`src/rtl/ascon_data_process.sv`:
```
// ascon_data_process: Ascon-128 message absorb stage with an iterative p6 between blocks.
// Optional decrypt path: define ASCON_DECRYPT_EN (adds the dec port and mode register).
// Ports: clk, rst_n (async, active-low); start with x0_i..x4_i loads the initial state;
//   blk_valid/blk_ready/blk_data/blk_last/blk_bytes carry message blocks;
//   out_valid/out_data/out_bytes/out_last give the registered output block;
//   st_valid with x0_o..x4_o presents the padded final state; busy is high outside IDLE.
module ascon_data_process (
    input  logic        clk,
    input  logic        rst_n,
    input  logic        start,
    input  logic [63:0] x0_i,
    input  logic [63:0] x1_i,
    input  logic [63:0] x2_i,
    input  logic [63:0] x3_i,
    input  logic [63:0] x4_i,
    input  logic        blk_valid,
    output logic        blk_ready,
    input  logic [63:0] blk_data,
    input  logic        blk_last,
    input  logic [2:0]  blk_bytes,
`ifdef ASCON_DECRYPT_EN
    input  logic        dec,
`endif
    output logic        out_valid,
    output logic [63:0] out_data,
    output logic [2:0]  out_bytes,
    output logic        out_last,
    output logic        st_valid,
    output logic [63:0] x0_o,
    output logic [63:0] x1_o,
    output logic [63:0] x2_o,
    output logic [63:0] x3_o,
    output logic [63:0] x4_o,
    output logic        busy
);
    typedef enum logic [1:0] {IDLE, ABSORB, PERM, DONE} state_t;
    state_t      state_q, state_d;
    logic [3:0]  r_q, r_d;
    logic [63:0] x_q [5];
    logic [63:0] x_d [5];
    logic [63:0] a [5];
    logic [63:0] s [5];
    logic [63:0] b [5];
    logic [63:0] rnd [5];
    logic        out_valid_q, out_valid_d, out_last_q, out_last_d;
    logic [63:0] out_data_q, out_data_d;
    logic [2:0]  out_bytes_q, out_bytes_d;
    logic [3:0]  n;
    logic [63:0] mask, pad, x0_enc, x0_abs;

    function automatic logic [63:0] rotr(input logic [63:0] v, input int k);
        return (v >> k) | (v << (64 - k));
    endfunction

    // n = 8 shifts everything out: full mask, no pad
    assign n      = blk_last ? {1'b0, blk_bytes} : 4'd8;
    assign mask   = ~(64'hFFFF_FFFF_FFFF_FFFF >> {n, 3'b000});
    assign pad    = 64'h8000_0000_0000_0000 >> {n, 3'b000};
    assign x0_enc = x_q[0] ^ (blk_data & mask) ^ pad;

`ifdef ASCON_DECRYPT_EN
    logic dec_q;
    always_ff @(posedge clk or negedge rst_n)
        if (!rst_n) dec_q <= 1'b0;
        else if (state_q == IDLE && start) dec_q <= dec;
    // ciphertext overwrites the rate bytes so the state tracks the encrypt side
    assign x0_abs = dec_q ? ((blk_data & mask) | (x_q[0] & ~mask)) ^ pad : x0_enc;
`else
    assign x0_abs = x0_enc;
`endif

    always_comb begin
        a[0] = x_q[0] ^ x_q[4];
        a[1] = x_q[1];
        a[2] = x_q[2] ^ x_q[1] ^ {56'd0, 4'd15 - r_q, r_q};
        a[3] = x_q[3];
        a[4] = x_q[4] ^ x_q[3];
        for (int i = 0; i < 5; i++) s[i] = a[i] ^ (~a[(i + 1) % 5] & a[(i + 2) % 5]);
        b[0] = s[0] ^ s[4];
        b[1] = s[1] ^ s[0];
        b[2] = ~s[2];
        b[3] = s[3] ^ s[2];
        b[4] = s[4];
        rnd[0] = b[0] ^ rotr(b[0], 19) ^ rotr(b[0], 28);
        rnd[1] = b[1] ^ rotr(b[1], 61) ^ rotr(b[1], 39);
        rnd[2] = b[2] ^ rotr(b[2], 1) ^ rotr(b[2], 6);
        rnd[3] = b[3] ^ rotr(b[3], 10) ^ rotr(b[3], 17);
        rnd[4] = b[4] ^ rotr(b[4], 7) ^ rotr(b[4], 41);
    end

    always_comb begin
        state_d     = state_q;
        r_d         = r_q;
        x_d         = x_q;
        out_valid_d = 1'b0;
        out_data_d  = out_data_q;
        out_bytes_d = out_bytes_q;
        out_last_d  = out_last_q;
        case (state_q)
            IDLE: if (start) begin
                state_d = ABSORB;
                x_d     = '{x0_i, x1_i, x2_i, x3_i, x4_i};
            end
            ABSORB: if (blk_valid) begin
                x_d[0]      = x0_abs;
                out_valid_d = 1'b1;
                out_data_d  = (x_q[0] ^ blk_data) & mask;
                out_bytes_d = n[2:0];
                out_last_d  = blk_last;
                state_d     = blk_last ? DONE : PERM;
                r_d         = 4'd6;
            end
            PERM: begin
                x_d     = rnd;
                r_d     = r_q + 4'd1;
                state_d = r_q == 4'd11 ? ABSORB : PERM;
            end
            DONE:    state_d = IDLE;
            default: state_d = IDLE;
        endcase
    end

    always_ff @(posedge clk or negedge rst_n) begin
        if (!rst_n) begin
            state_q     <= IDLE;
            r_q         <= 4'd0;
            x_q         <= '{default: '0};
            out_valid_q <= 1'b0;
            out_data_q  <= '0;
            out_bytes_q <= '0;
            out_last_q  <= 1'b0;
        end else begin
            state_q     <= state_d;
            r_q         <= r_d;
            x_q         <= x_d;
            out_valid_q <= out_valid_d;
            out_data_q  <= out_data_d;
            out_bytes_q <= out_bytes_d;
            out_last_q  <= out_last_d;
        end
    end

    assign blk_ready = state_q == ABSORB;
    assign busy      = state_q != IDLE;
    assign st_valid  = state_q == DONE;
    assign out_valid = out_valid_q;
    assign out_data  = out_data_q;
    assign out_bytes = out_bytes_q;
    assign out_last  = out_last_q;
    assign x0_o      = x_q[0];
    assign x1_o      = x_q[1];
    assign x2_o      = x_q[2];
    assign x3_o      = x_q[3];
    assign x4_o      = x_q[4];
endmodule

```
`config.mk`:
```
export PLATFORM = asap7
export DESIGN_NAME = ascon_data_process
export DESIGN_NICKNAME = d
export VERILOG_FILES = /design/src/rtl/ascon_data_process.sv
export SDC_FILE = /design/constraint.sdc
export NUM_CORES = 2
export LEC_CHECK = 0
export BUFFER_PORTS_ARGS = -buffer_cell BUFx2_ASAP7_75t_R
export CELL_PAD_IN_SITES_DETAIL_PLACEMENT = 0
export CELL_PAD_IN_SITES_GLOBAL_PLACEMENT = 2
export CORE_UTILIZATION = 38
export CORNER = TC
export DETAILED_ROUTE_END_ITERATION = 8
export MAX_ROUTING_LAYER = M5
export PLACE_DENSITY = 0.9
export REMOVE_ABC_BUFFERS = 1
export SETUP_SLACK_MARGIN = 40.0
export SLEW_MARGIN = 20
export SYNTH_ARGS = -nofsm -noshare
export SYNTH_HDL_FRONTEND = slang
export SYNTH_SLANG_ARGS = --single-unit
```
`constraint.sdc`:
```
# times in ps, capacitances in fF
create_clock -name clk -period 390 [get_ports clk]
set_clock_uncertainty 20 [all_clocks]
set_input_delay 39 -clock clk [delete_from_list [all_inputs] [get_ports clk]]
set_output_delay 39 -clock clk [all_outputs]
set_load 1 [all_outputs]
```
# Yosys cells after proc, flatten, opt, wreduce, memory -nomap -nowiden
# Cells that the tools add are included.
# totals
output_inout_bits	392
in_bits	392
word_cells	94
ff_bits	395
# op_classes
shift	2
reduce_logical	10
eq_ne	6
add_sub_neg	2
mux	14
bitwise_logic	49
# ops
op	count
$xor A64 B64 Y64	24
$pmux W256 S2	1
$and A64 B64 Y64	7
$not A64 Y64	7
$mux W320	1
$pmux W64 S3	1
$shr A64 B7 Y64 const A	2
$mux W64	1
$or A23 B64 Y64	1
$or A25 B64 Y64	1
$or A3 B64 Y64	1
$or A36 B64 Y64	1
$or A45 B64 Y64	1
$or A47 B64 Y64	1
$or A54 B64 Y64	1
$or A57 B64 Y64	1
$or A58 B64 Y64	1
$or A63 B64 Y64	1
$xor A64 B8 Y64	1
$mux W4	2
$pmux W2 S4	1
$pmux W4 S2	1
$reduce_and A2 Y1	4
$mux W2	3
other kinds (11)	17

# Longest topological paths before layout
# depth
depth_word	10
depth_mapped	10
depth_no_buf	7

# Worst setup path before layout
# Ideal clock, no wire load.
# synth_path
kind	register to register
from	register r_q[0]
to	register x_q (netlist bit x3_o[4])
t_required_ps	351.4
path_buffers	0
arrival_time_ps	289.3
setup_ps	18.6
slack_ps	62.2
path_stages_with_launch	8
cell_sequence	DFFASRHQNx1 > XNOR2x1 > XNOR2x1 > XNOR2x1 > XOR2x1 > XNOR2x1 > AO221x1 > INVx2
# synth_between
elab_chain_len	7
# synth_lines
element	line	source
start, declared	38	logic [3:0] r_q, r_d;
start signal, assigned	134	r_q <= r_d;
$sub A4 B4 Y4	75	a[2] = x_q[2] ^ x_q[1] ^ {56'd0, 4'd15 - r_q, r_q};
$xor A64 B8 Y64	75	
$xor A64 B64 Y64	78	for (int i = 0; i < 5; i++) s[i] = a[i] ^ (~a[(i + 1) % 5] & a[(i + 2) % 5]);
$xor A64 B64 Y64	82	b[3] = s[3] ^ s[2];
$xor A64 B64 Y64 (2 in a row)	87	rnd[3] = b[3] ^ rotr(b[3], 10) ^ rotr(b[3], 17);
$pmux W256 S2	99	case (state_q)
end signal, assigned	127	x_q <= '{default: '0};
end signal, assigned	135	x_q <= x_d;
end, declared	39	logic [63:0] x_q [5];
# No other way between the ends.
# A chain may end at the register's enable or synchronous reset.

# Worst setup path after layout
# layout_path
from	register state_q[0]
to	register x_q (netlist bit x0_o[22])
# layout_between
elab_chain_len	3
word_cells_on_any_way	8
cone_classes	eq/ne (4); mux (1); reduce/logical (3)
# layout_lines
element	line	source
start, declared	37	state_t state_q, state_d;
start signal, assigned	133	state_q <= state_d;
$eq A2 B1 Y1, or another cell as far along	99	
$ne A2 B2 Y1 (no source line) / $reduce_bool A3 Y1 (equally long branches)	n/a	
$reduce_and A3 Y1 (no source line)	n/a	
# Several ways; a longest one is shown, not always the timed one.

==> impl_results.md <==
- Syn avg cell area: 0.136 um2
- Class of the tightest hold or removal check: in2reg
- Routed Antenna Nets: 0
- Sequential Area: 150 um2
- Fraction of synthesis flops using an asynchronous set or reset pin: 1.00
- Global-route congestion overflow total: 0
- Worst EP arrival: 426 ps
- Ant. Diodes: 0
- Cells along the critical path: BUFx6f -> BUFx12f -> BUFx6f -> AO21x1 -> BUFx10 -> OA211x2 -> OAI21x1 -> OA21x2
- Count of boundary I/O pins: 784
- Buf+Inv Stages, Crit Path: 4
- Share of synthesized area occupied by flip-flops and latches: 0.252
- Fmax achieved: 2.76 GHz
- Worst-case reg-to-reg path depth: 8
- Endpoint of the most critical register-to-register path: x0_o[22]
- Vias after detailed routing: 55900
- Worst reg2reg startpoint: state_q[0]
- Routed vias/inst: 7.82
- Transition time at the pin with the least slew margin: 211 ps
- Clock root cell: BUFx8_ASAP7_75t_R
- Detailed-route DRC error count: 0
- Height of the die: 41.6 um
- Slowest CP cell: DFFASRHQNx1_ASAP7_75t_R
- Worst Hold Launch: x3_i[25]
- Biggest area consumer among synthesized cells: DFFASRHQNx1_ASAP7_75t_R
- Post-DP HPWL: 21.0 mm
- M4 wire length: 4.66 mm
- CTS clk-pin slew, worst paths: 20 ps
- Count of H-tree levels built during CTS: 1
- Fraction of the cycle the final worst path needs: 0.929
- Clock latency on the worst-skew pair: 113 ps
- Setup repair after global routing missed its margin: yes
- Unique masters post-synth: 40
- Aggregate negative setup slack: 0 ps
- Max Transition Viols Final: 0
- Row cnt: 146
- GPL Wtd Cong: 0.795
- Net total in the final layout: 7157
- Total length of routed M3 wires: 12.9 mm
- Count of maximum capacitance violations: 0
- WHS Endpoint: x3_o[25]
- Flip-flop and latch count after synthesis: 395
- FF-to-FF setup slack: 28 ps
- Post-Place Cell Area: 668 um2
- Area of combinational cells with multiple inputs: 392 um2
- Routed Wire Length: 27.3 mm
- Global-route wire length before repair: 35.0 mm
- Global routing usage summed across all routing layers: 0.233
- Data required time at the worst endpoint: 453 ps
- Tmin final: 362 ps
- Fill cell instance count of the final layout: 8353
- Die width: 41.6 um
- Number of failing hold endpoints at the final stage: 0
- Ratio of cells with drive above 1 in the final layout: 0.599
- Final Setup Violations: 0
- Clock tree sinks: 395
- Area share of the largest cell type after synthesis: 0.252
- Synth Cell Area: 595 um2
- Number of clock buffers inserted by TritonCTS: 28
- WHS Path Cells: 7
- Area enclosed by the die boundary: 0.00173 mm2
- Effective utilization at floorplan: 0.382
- Run status: completed
- Maximum buffer depth of the clock tree: 3
- Yosys warning total: 1
- Drt wl/cell: 3.82 um
- Cells taking the most area after synthesis: DFFASRHQNx1_ASAP7_75t_R (25%), XNOR2x2_ASAP7_75t_R (19%), XNOR2x1_ASAP7_75t_R (11%)
- Final design instance area without fill: 788 um2
- Starting DRC count in detailed routing: 1272
- Commonest register cell after synthesis: DFFASRHQNx1_ASAP7_75t_R
- Wire length on M2: 8.61 mm
- TritonCTS clock tree: built
- Dominant delay contributor by cell family on the critical path: compound AO/OA/AOI/OAI gates
- Worst slack at placement: 14.1 ps
- Sort of element at the end of the critical path: flop
- Sort of element at the start of the critical path: flop
- Number of cells produced by synthesis: 4387
- Port Buffer Count: 783
- Vias in the first global route: 45000
- Layout overhead on the synthesized area: 32.6%
- Total core area: 0.00156 mm2
- Worst slew slack as a fraction of its limit: 0.342
- Largest net degree at the start of global routing: 171
- Most numerous cell on the critical path: BUFx6f_ASAP7_75t_R
- Fin worst setup slack: 27.6 ps
- Delay of the slowest cell on the worst path: 66 ps
- Maximum fanout encountered on the critical timing path: 30
- Initial DRT Pass Iterations: 5
- Path type of the worst setup path: reg2reg
worst max path at each step:
| stage | end | depth (start not counted) | start | slack [ps] |
|---|---|---|---|---|
| detailed placement | x1_o[5] | 7 | r_q[2] | 14 |
| global placement | x1_o[5] | 7 | r_q[2] | 16 |
| CTS | x0_o[38] | 8 | state_q[0] | 21 |
| finish | x0_o[22] | 8 | state_q[0] | 28 |
| floorplan | x0_o[0] | 5 | state_q[1] | -1977 |
| global route | x0_o[22] | 8 | state_q[0] | 32 |
area by class of cell:
| class | instances | share of cell area |
|---|---|---|
| clock buffer | 44 | 0.0145 |
| clock inverter | 8 | 0.00148 |
| inverter | 596 | 0.0356 |
| multi-input combinational | 3095 | 0.497 |
| sequential | 395 | 0.190 |
| tap | 366 | 0.0135 |
| tie | 395 | 0.0219 |
| timing repair buffer | 2253 | 0.226 |
| timing repair inverter | 1 | 0.000111 |
placed cells by master (no fill, tap or decap), drive strengths merged:
cell and n:
OAI22 32, TIEHI 395, AND4 1, AO22 1
DFFASRHQN 395, OA211 106, XNOR2 1095, INV 603
BUF 2297, NOR2 121, AOI21 3, AO221 94
AO32 9, OR4 2, AND3 170, OA22 1
OR2 9, CKINVDC 2, OR3 87, AND2 237
AO21 419, NOR3 1, OAI21 44, OA21 304
NAND2 111, XOR2 248
worst reg2reg max path: stages (launching register included):
cell                     delay, ps
DFFASRHQNx1_ASAP7_75t_R         66
BUFx6f_ASAP7_75t_R              28
BUFx12f_ASAP7_75t_R             20
BUFx6f_ASAP7_75t_R              20
AO21x1_ASAP7_75t_R              29
BUFx10_ASAP7_75t_R              33
OA211x2_ASAP7_75t_R             87
OAI21x1_ASAP7_75t_R             12
OA21x2_ASAP7_75t_R              25
state kept, by name, indices dropped and copies added, names as in the netlist:
name and flops:
out_data 64, x0_o 64, x2_o 64, out_bytes 3
x3_o 64, x4_o 64, x1_o 64, r_q 4
state_q 2, out_last 1, out_valid 1
cell families (layout without fill, tap and decap cells):
kind of cell / count (synthesis) / in the layout / synth area share
AOI/OAI and AO/OA: 1013 / 1013 / 0.177
and+or+nand+nor: 739 / 739 / 0.110
DFF: 395 / 395 / 0.252
other: 1 / 395 / 0.0000736
buffers and inverters: 896 / 2902 / 0.0898
xor gates and xnor gates: 1343 / 1343 / 0.372
through the flow:
step	hold slack (ps)	std cells	util
floorplan	-2.16	4481	-
global placement	36.8	5753	0.429
detailed placement	36.9	5753	0.429
CTS	0.0955	7000	0.494
global route	0.563	7153	0.506
finish	5.50	7153	0.506
synthesized netlist by cell type, types with 2 or more instances:
cell / number
BUFx4f_ASAP7_75t_R: 17
OR3x1_ASAP7_75t_R: 86
OA21x2_ASAP7_75t_R: 304
OAI21x1_ASAP7_75t_R: 44
BUFx3_ASAP7_75t_R: 98
AO32x1_ASAP7_75t_R: 9
OA211x2_ASAP7_75t_R: 106
OAI22x1_ASAP7_75t_R: 32
NOR2x1_ASAP7_75t_R: 121
AO221x1_ASAP7_75t_R: 94
NAND2x1_ASAP7_75t_R: 110
INVx2_ASAP7_75t_R: 112
AND3x1_ASAP7_75t_R: 170
INVx1_ASAP7_75t_R: 482
XOR2x2_ASAP7_75t_R: 241
AND2x2_ASAP7_75t_R: 230
BUFx2_ASAP7_75t_R: 166
OR4x1_ASAP7_75t_R: 2
AO21x2_ASAP7_75t_R: 3
OR2x2_ASAP7_75t_R: 9
XNOR2x1_ASAP7_75t_R: 372
XNOR2x2_ASAP7_75t_R: 723
XOR2x1_ASAP7_75t_R: 7
BUFx6f_ASAP7_75t_R: 15
AOI21x1_ASAP7_75t_R: 3
AO21x1_ASAP7_75t_R: 416
DFFASRHQNx1_ASAP7_75t_R: 395
AND2x4_ASAP7_75t_R: 7
BUFx12f_ASAP7_75t_R: 2
routing by layer:
metal	part of all wire	GRT usage
M2	0.32	0.402
M3	0.47	0.363
M4	0.17	0.0686
M5	0.043	0.0409
M6	0	-
M7	0	-
repair_timing:
item | in CTS | in global routing
endpoints found under the hold margin | 462 | 0
pin swaps | 12 | 45
endpoints found under the setup margin | 53 | 331
hold buffers | 1121 | 0
gates cloned | 1 | 8
setup buffers | 73 | 145
Power is left out: the tool's default activity adds up to more than one toggle a clock period on the data nets, which glitch-free logic cannot reach.
